==> src/rtl/clip_bank_pkg.sv <==
// Shared types for the clip bank record/playback sequencer.
// Command decoding lives here so every user agrees on the same priority order.
package clip_bank_pkg;

  typedef enum logic [1:0] {
    IDLE   = 2'd0,
    RECORD = 2'd1,
    FETCH  = 2'd2,
    HOLD   = 2'd3
  } clip_state_e;

  typedef enum logic [1:0] {
    CMD_NONE,
    CMD_STOP,
    CMD_RECORD,
    CMD_PLAY
  } clip_cmd_e;

  // Bit positions in the packed command vector, highest index wins.
  localparam int CMD_W          = 3;
  localparam int CMD_STOP_BIT   = 2;
  localparam int CMD_RECORD_BIT = 1;
  localparam int CMD_PLAY_BIT   = 0;

  function automatic clip_cmd_e decode_cmd(input logic [CMD_W-1:0] cmds);
    if (cmds[CMD_STOP_BIT])        return CMD_STOP;
    else if (cmds[CMD_RECORD_BIT]) return CMD_RECORD;
    else if (cmds[CMD_PLAY_BIT])   return CMD_PLAY;
    return CMD_NONE;
  endfunction

endpackage

==> src/rtl/clip_length_table.sv <==
// Per-clip recorded-length registers (ADDR_W+1 bits so a full clip is representable).
// One clear port, one increment port, one read port and a nonzero vector.
module clip_length_table
  import clip_bank_pkg::*;
#(
  parameter int NUM_CLIPS = 4,
  parameter int ADDR_W    = 16,
  localparam int SEL_W    = $clog2(NUM_CLIPS),
  localparam int LEN_W    = ADDR_W + 1
) (
  input  logic                 clk,
  input  logic                 rst,
  input  logic                 clr_en,
  input  logic [SEL_W-1:0]     clr_sel,
  input  logic                 inc_en,
  input  logic [SEL_W-1:0]     inc_sel,
  input  logic [SEL_W-1:0]     rd_sel,
  output logic [LEN_W-1:0]     rd_len,
  output logic [NUM_CLIPS-1:0] nonzero
);

  logic [LEN_W-1:0] len_all [NUM_CLIPS];

  genvar gi;
  generate
    for (gi = 0; gi < NUM_CLIPS; gi++) begin : g_len
      logic [LEN_W-1:0] len_reg;

      always_ff @(posedge clk or posedge rst) begin
        if (rst) begin
          len_reg <= '0;
        end else if (clr_en && clr_sel == SEL_W'(gi)) begin
          len_reg <= '0;
        end else if (inc_en && inc_sel == SEL_W'(gi)) begin
          len_reg <= len_reg + LEN_W'(1);
        end
      end

      assign len_all[gi] = len_reg;
      assign nonzero[gi] = |len_reg;
    end
  endgenerate

  assign rd_len = len_all[rd_sel];

endmodule

==> src/rtl/clip_bank_controller.sv <==
// Record/playback sequencer over NUM_CLIPS single-port clip banks with
// per-clip length tracking, looping playback and a valid/ready sample output.
module clip_bank_controller
  import clip_bank_pkg::*;
#(
  parameter int DATA_W    = 16,
  parameter int ADDR_W    = 16,
  parameter int NUM_CLIPS = 4,
  localparam int SEL_W    = $clog2(NUM_CLIPS)
) (
  input  logic                        clock_i,
  input  logic                        reset_i,
  input  logic                        play_i,
  input  logic                        record_i,
  input  logic                        stop_i,
  input  logic                        loop_i,
  input  logic [SEL_W-1:0]            play_clip_i,
  input  logic [SEL_W-1:0]            record_clip_i,
  input  logic                        in_valid_i,
  input  logic [DATA_W-1:0]           in_data_i,
  input  logic                        out_ready_i,
  output logic                        out_valid_o,
  output logic [DATA_W-1:0]           out_data_o,
  output logic [NUM_CLIPS-1:0]        mem_en_o,
  output logic                        mem_we_o,
  output logic [ADDR_W-1:0]           mem_addr_o,
  output logic [DATA_W-1:0]           mem_wdata_o,
  input  logic [NUM_CLIPS*DATA_W-1:0] mem_rdata_i,
  output logic [1:0]                  state_o,
  output logic [SEL_W-1:0]            active_clip_o,
  output logic [NUM_CLIPS-1:0]        clip_full_o
);

  localparam int LEN_W = ADDR_W + 1;

  clip_state_e       state_reg, state_next;
  logic [SEL_W-1:0]  active_clip_reg, active_clip_next;
  logic [ADDR_W-1:0] addr_reg, addr_next;
  logic [DATA_W-1:0] data_reg;
  logic              fresh_reg;
  clip_cmd_e         cmd;
  logic [LEN_W-1:0]  rd_len;
  logic              last_sample;
  logic              len_clr, len_inc;
  logic [SEL_W-1:0]  rd_sel;
  logic [DATA_W-1:0] bank_rdata [NUM_CLIPS];

  assign cmd = decode_cmd({stop_i, record_i, play_i});

  assign len_clr = (state_reg == IDLE) && (cmd == CMD_RECORD);
  assign len_inc = (state_reg == RECORD) && in_valid_i;
  assign rd_sel  = (state_reg == IDLE) ? play_clip_i : active_clip_reg;

  clip_length_table #(
    .NUM_CLIPS (NUM_CLIPS),
    .ADDR_W    (ADDR_W)
  ) u_len (
    .clk     (clock_i),
    .rst     (reset_i),
    .clr_en  (len_clr),
    .clr_sel (record_clip_i),
    .inc_en  (len_inc),
    .inc_sel (active_clip_reg),
    .rd_sel  (rd_sel),
    .rd_len  (rd_len),
    .nonzero (clip_full_o)
  );

  assign last_sample = ({1'b0, addr_reg} == (rd_len - LEN_W'(1)));

  genvar gi;
  generate
    for (gi = 0; gi < NUM_CLIPS; gi++) begin : g_bank
      assign bank_rdata[gi] = mem_rdata_i[gi*DATA_W +: DATA_W];
      assign mem_en_o[gi]   = (state_reg != IDLE) && (active_clip_reg == SEL_W'(gi));
    end
  endgenerate

  always_comb begin
    state_next       = state_reg;
    active_clip_next = active_clip_reg;
    addr_next        = addr_reg;
    case (state_reg)
      IDLE: begin
        case (cmd)
          CMD_RECORD: begin
            state_next       = RECORD;
            active_clip_next = record_clip_i;
            addr_next        = '0;
          end
          CMD_PLAY: begin
            if (rd_len != '0) begin
              state_next       = FETCH;
              active_clip_next = play_clip_i;
              addr_next        = '0;
            end
          end
          default: ;
        endcase
      end
      RECORD: begin
        if (in_valid_i) begin
          // The final address fills the clip; stop rather than wrap.
          if (addr_reg == {ADDR_W{1'b1}}) begin
            state_next = IDLE;
            addr_next  = '0;
          end else begin
            addr_next = addr_reg + ADDR_W'(1);
          end
        end
        if (stop_i) begin
          state_next = IDLE;
          addr_next  = '0;
        end
      end
      FETCH: begin
        state_next = stop_i ? IDLE : HOLD;
        if (stop_i) addr_next = '0;
      end
      HOLD: begin
        if (stop_i) begin
          state_next = IDLE;
          addr_next  = '0;
        end else if (out_ready_i) begin
          if (!last_sample) begin
            state_next = FETCH;
            addr_next  = addr_reg + ADDR_W'(1);
          end else if (loop_i) begin
            state_next = FETCH;
            addr_next  = '0;
          end else begin
            state_next = IDLE;
            addr_next  = '0;
          end
        end
      end
      default: state_next = IDLE;
    endcase
  end

  always_ff @(posedge clock_i or posedge reset_i) begin
    if (reset_i) begin
      state_reg       <= IDLE;
      active_clip_reg <= '0;
      addr_reg        <= '0;
      fresh_reg       <= 1'b0;
      data_reg        <= '0;
    end else begin
      state_reg       <= state_next;
      active_clip_reg <= active_clip_next;
      addr_reg        <= addr_next;
      fresh_reg       <= (state_reg == FETCH) && (state_next == HOLD);
      if (fresh_reg) data_reg <= bank_rdata[active_clip_reg];
    end
  end

  // Bank data arrives during the first HOLD cycle; it is latched there for the rest of HOLD.
  assign out_data_o    = fresh_reg ? bank_rdata[active_clip_reg] : data_reg;
  assign out_valid_o   = (state_reg == HOLD);
  assign mem_we_o      = (state_reg == RECORD) && in_valid_i;
  assign mem_wdata_o   = in_data_i;
  assign mem_addr_o    = addr_reg;
  assign state_o       = state_reg;
  assign active_clip_o = active_clip_reg;

endmodule

==> config.mk <==
export PLATFORM = asap7
export DESIGN_NAME = clip_bank_controller
export DESIGN_NICKNAME = d
export VERILOG_FILES = /design/src/rtl/clip_bank_pkg.sv /design/src/rtl/clip_length_table.sv /design/src/rtl/clip_bank_controller.sv
export SDC_FILE = /design/constraint.sdc
export NUM_CORES = 1
export LEC_CHECK = 0
export BUFFER_PORTS_ARGS = -buffer_cell BUFx3_ASAP7_75t_R
export CORE_AREA = 2 2 19.2 19.4
export CORNER = WC
export CTS_BUF_LIST = BUFx4_ASAP7_75t_R
export CTS_CLUSTER_DIAMETER = 40
export CTS_CLUSTER_SIZE = 40
export DETAILED_ROUTE_END_ITERATION = 10
export DIE_AREA = 0 0 21.2 21.4
export GPL_ROUTABILITY_DRIVEN = 0
export GPL_TIMING_DRIVEN = 0
export SLEW_MARGIN = 20
export SYNTH_ARGS = -nofsm -noshare
export SYNTH_HDL_FRONTEND = slang
export SYNTH_SLANG_ARGS = --single-unit
==> constraint.sdc <==
# times in ps, capacitances in fF
create_clock -name clock_i -period 1062 [get_ports clock_i]
set_input_delay 53.1 -clock clock_i [delete_from_list [all_inputs] [get_ports clock_i]]
set_output_delay 53.1 -clock clock_i [all_outputs]
set_load 1 [all_outputs]
==> results of run 1 <==
[stage by stage]
step / hold slack [ps] / setup WS [ps]
detailed placement: 77.7 / 189
global route: 4.48 / 152
CTS: 3.37 / 180
global placement: 84.2 / 184
floorplan: 80.7 / 252
finish: 6.38 / 174
[final timing paths]
check                      slack, ps  cells past startpoint                          to      startpoint
max                              174                     14               mem_addr_o[9]      state_o[0]
min                                6                      4              mem_addr_o[14]     out_ready_i
max reg2reg                      174                     14               mem_addr_o[9]      state_o[0]
min reg2reg                       83                      1              mem_addr_o[15]  mem_addr_o[15]
max in group asynchronous        901                      6  u_len.g_len[2].len_reg[11]         reset_i
min in group asynchronous         11                      4                data_reg[15]         reset_i
[kinds of logic after synthesis]
group                  after synthesis  synth area share
buffers and inverters              106            0.0610
XOR/XNOR                            30            0.0415
AO/OA/AOI/OAI                      231             0.239
AND/OR/NAND/NOR                    391             0.315
other                                1          0.000377
flip-flops                         105             0.343
[critical path, stage by stage, from the launching register on]
cell and delay, ps:
DFFASRHQNx1 105, BUFx3 51, AO21x1 61, NAND2x1 75, BUFx3 67, NOR3x1 25
OR4x1 69, OR4x1 71, OR4x1 75, AND5x1 48, AND5x2 51, AO211x2 44
BUFx3 40, AO221x1 54, OAI21x1 14
[power by group]
part	internal, uW	switching, uW	total (uW)
Combinational	166	148	314
Sequential	118	35.6	153
Clock	16.4	33.9	50.4
Total	300	217	518
[cell type report]
type,instances,area share
plain buffers,71,0.0397
clock buffers,10,0.00732
clock inverters,6,0.00753
inverters,35,0.0113
multi-input cells,652,0.495
flip-flops and latches,105,0.286
well taps,126,0.0264
tie cells,105,0.0329
repair buffers,142,0.0938
[per-layer routing]
| metal | vias up | wire length (um) |
|---|---|---|
| M7 | - | 9 |
| M4 | 118 | 305 |
| M1 | 3557 | - |
| M5 | 4 | 158 |
| M2 | 5371 | 1240 |
| M3 | 631 | 1460 |
| M6 | 4 | 0 |
[cells in the final DEF (no fill, tap or decap), types with 32 or more instances in the layout]
cell	Yosys	final
BUFx3	12	148
DFFASRHQNx1	105	105
TIEHIx1	1	105
AND3x1	79	79
NAND2x1	76	76
BUFx2	56	59
AO21x1	58	58
OR3x1	56	56
AND2x2	51	51
OA21x2	47	47
INVx1	35	34
OR4x1	33	33
OR2x2	32	32
==> reports/summary.txt, run 1 <==
TritonCTS clock tree -> built
Startpoint Class -> register
Port Buffers -> 136
Ys Warns -> 1
ys async rst share -> 1.00
largest net degree at the start of global routing -> 31
Post-synth top cells -> 105 x DFFASRHQNx1, 79 x AND3x1, 76 x NAND2x1
DRC -> 0
final hold violation count -> 0
post-CTS setup buffer count -> 0
post-CTS resize count -> 0
Starting Density -> 0.398
ANT nets after route -> 0
FMAX -> 1.13 GHz
Setup CP Type -> reg2reg
Critical Path RT -> 1135 ps
Longest Clk Path Bufs -> 2
Post-DP HPWL -> 2550 um
fin crit period -> 888 ps
gr usage total -> 0.0820
M2 Resource Use GR -> 0.193
final net count -> 1213
grt peak-use layer -> M2
number of synthesized register bits -> 105
Num CTS Buffers -> 9
Tcrit/Tclk final -> 0.836
Avg Cell Area, Syn -> 0.134 sq um
Synth Flop Type -> DFFASRHQNx1
fillers -> 1605
CTS H-tree lvls -> 3
register area -> 39.8 sq um
post-route cell area -> 139 sq um
Clock Latency Late Sink -> 104 ps
Via density -> 7.74
top-count cell post-synth -> DFFASRHQNx1
DRT Wirelength -> 3170 um
vias in the first global route -> 8469
Final Max Tran Viols -> 0
CTS Hold Bufs -> 3
worst-margin pin slew -> 133 ps
Syn Inst Count -> 864
hold crit path type -> in2reg
top cells by area, synth -> DFFASRHQNx1 34%, AND3x1 6.0%, NAND2x1 5.7%
part of the Yosys area used for sequential elements -> 0.343
Cells after DPL -> 1233
Area Growth Syn to Fin -> 20.2%
status -> finished, final reports clean
I/O pin total -> 154
GRT M3 Usage -> 0.155
Setup TNS -> 0 ps
Setup violations, final -> 0
post-synth top area share -> 0.343
Clock Skew -> 8.95 ps
DIE HEIGHT -> 21.4 um
first-pass GRT wire length -> 4770 um
Total Power -> 518 uW
DRT Pass-1 Iters -> 4
antenna fix cells -> 0
RSZ-0062 raised after global routing -> no
relative slew slack -> 0.583
final core occ -> 0.479
crit path max fanout -> 10
crit end category -> register
number of flip-flops in the largest register -> 68
MaxCap Viol Count -> 0
CTS sink count -> 105
static leakage -> 1.44 uW
core area -> 291 sq um
fraction of layout cells with a size suffix above 1 -> 0.385
root buffer cell -> BUFx4
critical path data arrival time -> 960 ps
routing usage on M4 -> 0.0199
vias -> 9685
GR Overflow Total -> 0
pwr/cell area -> 3720 nW/um^2
Yosys cell types -> 41
maximum vdd drop -> 0.00113 V
Yosys top cell by area -> DFFASRHQNx1
multi-input logic area -> 69.1 sq um
synthesized area -> 116 sq um
die footprint -> 454 sq um
Die Width -> 21.2 um
fin cells -> 1252
initial DRC count -> 295
placed cell area -> 137 sq um
WL per Instance -> 2.53 um
FP Rows -> 63
clock slew at reported path FFs -> 51 ps
No activity file was read; power rests on OpenSTA's default activity.
==> inputs of run 2 (changes only) <==
==> constraint.sdc (replaced) <==
# times in ps, capacitances in fF
create_clock -name clock_i -period 730 [get_ports clock_i]
set_input_delay 36.5 -clock clock_i [delete_from_list [all_inputs] [get_ports clock_i]]
set_output_delay 36.5 -clock clock_i [all_outputs]
set_load 1 [all_outputs]
==> run 2 against run 1 <==
Compared with the run above: the flow now finishes with violations (setup timing); via count grew 4.4%; worst setup slack got worse by 250 ps; combinational power increased by 55%; final cell count increased by 6.5%; sequential share of layout area decreased by 1.5 points; clock power increased by 33%; worst hold slack better by 1.8 ps; clock skew decreased by 0.20 ps.
==> reports/summary.txt, run 2 (same netlist as run 1, synthesis figures left out) <==
status -> finished with violations
failing checks -> setup timing
Worst Setup EP -> mem_addr_o[10]
number of flip-flops in the largest register -> 68
static leakage -> 1.60 uW
Die Width -> 21.2 um
RSZ-0062 raised after global routing -> yes
CTS sink count -> 105
Reg2Reg Depth -> 15
sequential share of power -> 0.287
first-pass GRT wire length -> 4840 um
crit end category -> register
DIE HEIGHT -> 21.4 um
gr usage total -> 0.0836
R2R Setup Slk -> -81 ps
FP Rows -> 63
WHS -> 8.15 ps
share of total power in combinational logic -> 0.627
Tcrit/Tclk final -> 1.11
GR Overflow Total -> 0
Num CTS Buffers -> 9
largest net degree at the start of global routing -> 26
post-placement setup slack -> -135 ps
relative slew slack -> 0.623
crit path max fanout -> 8
DRT Pass-1 Iters -> 4
Critical Path RT -> 798 ps
placed cell area -> 137 sq um
vias in the first global route -> 8654
wl on M2 -> 1290 um
Starting Density -> 0.398
Final WS setup -> -80.9 ps
Clock Skew -> 8.75 ps
RR Endpoint -> mem_addr_o[10]
WL per Instance -> 2.47 um
multi-input logic area -> 69.7 sq um
P_sw -> 322 uW
fraction of layout cells with a size suffix above 1 -> 0.437
pwr/cell area -> 5300 nW/um^2
Setup violations, final -> 26
final net count -> 1296
Final Max Tran Viols -> 0
Setup TNS -> -1472 ps
register area -> 39.8 sq um
FF-to-FF Start -> state_o[1]
initial DRC count -> 288
switching part of the total -> 0.413
worst-margin pin slew -> 121 ps
Longest Clk Path Bufs -> 2
die footprint -> 454 sq um
commonest cells after routing, fill and taps aside -> 161 x BUFx3, 114 x BUFx2, 105 x DFFASRHQNx1, 105 x TIEHIx1, 78 x AND3x1
DRT Wirelength -> 3290 um
root buffer cell -> BUFx4
commonest non-fill, non-tap cell in the layout -> BUFx3
DRC -> 0
Setup CP Type -> reg2reg
Area Growth Syn to Fin -> 26.7%
critical path data arrival time -> 879 ps
antenna fix cells -> 0
MaxCap Viol Count -> 0
Clock Latency Late Sink -> 101 ps
post-route cell area -> 147 sq um
final hold violation count -> 0
Via density -> 7.58
FMAX -> 1.23 GHz
M4 wire length -> 283 um
ANT nets after route -> 0
fillers -> 1662
clock share of power -> 0.086
Internal -> 455 uW
TritonCTS clock tree -> built
hold crit path type -> in2reg
vias -> 10.1k
core area -> 291 sq um
Port Buffers -> 136
I/O pin total -> 154
fin crit period -> 811 ps
clock slew at reported path FFs -> 45 ps
CTS H-tree lvls -> 3
maximum vdd drop -> 0.00158 V
Startpoint Class -> register
M3 wire length -> 1580 um
Post-DP HPWL -> 2550 um
crit path from -> state_o[1]
==> run 2: how the worst min path moves through the flow <==
stage | endpoint | cells after the start | slack, ps | startpoint
3_3_place_gp | mem_addr_o[15] | 1 | 85 | mem_addr_o[15]
6_report | data_reg[5] | 3 | 8 | mem_rdata_i[53]
2_1_floorplan | mem_addr_o[14] | 3 | 72 | out_ready_i
5_1_grt | data_reg[3] | 3 | 0.2 | mem_rdata_i[51]
3_5_place_dp | data_reg[0] | 2 | 59 | reset_i
4_1_cts | data_reg[3] | 3 | 3 | mem_rdata_i[19]
==> run 2: routing by layer <==
layer / track usage / share of wire / vias up
M7: 0.00125 / 0.0015 / -
M6: 0 / 0 / 2
M5: 0.0267 / 0.040 / 2
M4: 0.0204 / 0.086 / 112
M3: 0.164 / 0.48 / 602
M2: 0.195 / 0.39 / 5671
M1: - / - / 3720
==> run 2: power groups by stage <==
stage	Combinational, uW	Clock [uW]	Sequential (uW)
2_1_floorplan	375	0	215
3_3_place_gp	454	0	227
3_5_place_dp	457	0	227
5_1_grt	508	72.2	227
4_1_cts	479	68.3	223
6_report	488	66.9	223
==> run 2: critical path, stage by stage (launching register included) <==
cell,delay (ps)
DFFASRHQNx1,109
BUFx6f,44
AO21x1,38
BUFx6f,33
NAND2x2,41
BUFx3,42
AO21x1,30
AND4x2,59
AND4x2,70
AND3x1,46
XNOR2x2,54
OA211x2,59
AO211x2,51
BUFx6f,33
AO221x1,50
OAI21x1,15
==> run 2: stage by stage <==
step / utilization / std cells / total power (uW)
after floorplan: - / 968 / 590
after global placement: 0.468 / 1230 / 681
after detailed placement: 0.472 / 1234 / 683
after CTS: 0.497 / 1308 / 770
after global routing: 0.505 / 1334 / 806
final: 0.505 / 1334 / 779
==> run 2: what timing repair did <==
item,CTS,global route
resized for setup,37,16
endpoints found under the setup margin,30,29
setup buffers,50,14
pin swaps,44,28
hold endpoints to repair,45,10
cloned,3,0
hold buffers,9,13
==> run 2: final cells by class <==
cell class              instances  area share
multi-input cells             652       0.474
flip-flops and latches        105       0.271
repair buffers                228       0.137
plain buffers                  68      0.0398
tie cells                     105      0.0313
well taps                     126      0.0250
inverters                      35      0.0112
clock buffers                  10     0.00695
clock inverters                 5     0.00407
==> inputs of run 3 (changes only) <==
--- a/config.mk
+++ b/config.mk
@@ -8,7 +8,6 @@
 export BUFFER_PORTS_ARGS = -buffer_cell BUFx3_ASAP7_75t_R
 export CORE_AREA = 2 2 19.2 19.4
 export CORNER = WC
-export CTS_BUF_LIST = BUFx4_ASAP7_75t_R
 export CTS_CLUSTER_DIAMETER = 40
 export CTS_CLUSTER_SIZE = 40
 export DETAILED_ROUTE_END_ITERATION = 10
==> run 3 against run 2 <==
Compared with the run above: the run still ends with setup timing unresolved; register-to-register slack hardly changed; via count is 0.53% lower; sequential cell count stayed put; non-clock buffer count stayed put; core utilization is 0.13 points higher; sequential power hardly changed; routed wire length hardly changed; worst hold slack better by 0.52 ps; first-iteration DRC count is 6.3% higher; design area is 0.26% higher; global-route usage hardly changed; largest power group unchanged.
==> reports/summary.txt, run 3 (same netlist as run 1, synthesis figures left out) <==
status -> finished with violations
failing checks -> setup timing
hold crit path type -> in2reg
DRT Wirelength -> 3290 um
DRT Pass-1 Iters -> 4
Final WS setup -> -79.9 ps
commonest cells after routing, fill and taps aside -> 161 x BUFx3, 115 x BUFx2, 105 x DFFASRHQNx1, 105 x TIEHIx1, 78 x AND3x1
Clock Latency Late Sink -> 100 ps
crit path max fanout -> 8
M4 wire length -> 289 um
Cells after DPL -> 1234
Critical Path RT -> 798 ps
RSZ-0062 raised after global routing -> yes
crit-path cells -> BUFx6f -> AO21x1 -> BUFx6f -> NAND2x2 -> BUFx3 -> AO21x1 -> AND4x2 -> AND4x2 -> AND3x1 -> XNOR2x2 -> OA211x2 -> AO211x2 -> BUFx6f -> AO221x1 -> OAI21x1
critical path data arrival time -> 878 ps
largest stage delay on the critical path -> 109 ps
CTS sink count -> 105
vias in the first global route -> 8659
Startpoint Class -> register
die footprint -> 454 sq um
GR Overflow Total -> 0
fraction of layout cells with a size suffix above 1 -> 0.437
Post-DP HPWL -> 2550 um
Final Max Tran Viols -> 0
TritonCTS clock tree -> built
Total Power -> 789 uW
Starting Density -> 0.398
root buffer cell -> BUFx4
WL per Instance -> 2.46 um
final net count -> 1296
MaxCap Viol Count -> 0
Via density -> 7.54
slowest CP cell -> DFFASRHQNx1
largest net degree at the start of global routing -> 26
crit end category -> register
Num CTS Buffers -> 9
commonest non-fill, non-tap cell in the layout -> BUFx3
number of flip-flops in the largest register -> 68
first-pass GRT wire length -> 4840 um
Crit path top cell by count -> BUFx6f
placed cell area -> 137 sq um
fin crit period -> 810 ps
clock slew at reported path FFs -> 45 ps
gr usage total -> 0.0835
Setup TNS -> -1448 ps
CTS H-tree lvls -> 3
initial DRC count -> 306
DIE HEIGHT -> 21.4 um
Setup CP Type -> reg2reg
ANT nets after route -> 0
pwr/cell area -> 5360 nW/um^2
M3 wire length -> 1580 um
fin cells -> 1334
FMAX -> 1.23 GHz
relative slew slack -> 0.622
core area -> 291 sq um
antenna fix cells -> 0
Clock Skew -> 9.11 ps
maximum vdd drop -> 0.00156 V
post-route cell area -> 147 sq um
Die Width -> 21.2 um
wl on M2 -> 1290 um
Tcrit/Tclk final -> 1.11
Longest Clk Path Bufs -> 2
DRC -> 0
vias -> 10.1k
I/O pin total -> 154
FP Rows -> 63
final hold violation count -> 0
Port Buffers -> 136
Area Growth Syn to Fin -> 27.0%
static leakage -> 1.61 uW
worst-margin pin slew -> 121 ps
Setup violations, final -> 26
final core occ -> 0.506
-- run 3: changes by cell type in the layout (fill, tap and decap cells not counted) --
cell | before | now
INVx2 | 4 | 1
BUFx10 | 0 | 2
BUFx2 | 114 | 115
BUFx4 | 10 | 9
BUFx8 | 0 | 1
-- run 3: final cells by class --
cell class                 instances  area, sq um
clock buffer                      13         1.57
sequential                       105         39.8
tap                              126         3.67
inverter                          35         1.65
fill                            1658          144
clock inverter                     2        0.423
buffer                            68         5.85
tie                              105         4.59
timing repair buffer             228         20.1
multi-input combinational        652         69.7
-- run 3: timing repair --
action / in CTS / in global routing
pin swaps: 44 / 27
resized for setup: 37 / 16
hold buffers: 9 / 13
setup buffers: 50 / 14
hold endpoints to repair: 45 / 10
setup endpoints to repair: 30 / 29
gates cloned: 3 / 0
-- run 3: final timing paths --
path / startpoint / cells past startpoint / slack (ps) / end
max: state_o[1] / 15 / -80 / mem_addr_o[10]
min: mem_rdata_i[53] / 3 / 9 / data_reg[5]
max reg2reg: state_o[1] / 15 / -80 / mem_addr_o[10]
min reg2reg: mem_addr_o[15] / 1 / 84 / mem_addr_o[15]
max in group asynchronous: reset_i / 7 / 590 / u_len.g_len[2].len_reg[16]
min in group asynchronous: reset_i / 5 / 19 / data_reg[3]
-- run 3: metal layers --
layer,global-route usage,up-vias,part of all wire
M6,0,2,0
M4,0.0204,113,0.088
M3,0.165,611,0.48
M5,0.0262,2,0.039
M7,0.00125,-,0.0015
M1,-,3720,-
M2,0.194,5607,0.39
-- run 3: through the flow --
stage                     hold WS (ps)  setup slack [ps]
after global placement            85.1              -141
final                             8.68             -79.9
after detailed placement          58.6              -135
after global routing            0.0167             -97.6
after floorplan                   72.4             -66.1
after CTS                         3.35             -74.1
-- run 3: critical path: cells and delay by family (launching register included) --
family                 cells  cell delay (ps)
AO/OA/AOI/OAI              6              243
AND/OR/NAND/NOR            4              216
buffers and inverters      4              153
flip-flops                 1              109
XOR/XNOR                   1               54
-- run 3: report_power, final --
part           switching (uW)  leakage (uW)  internal, uW  total (uW)
registers                52.0         0.224           171         223
clock network            44.6        0.0312          32.7        77.3
logic                     225          1.35           262         488
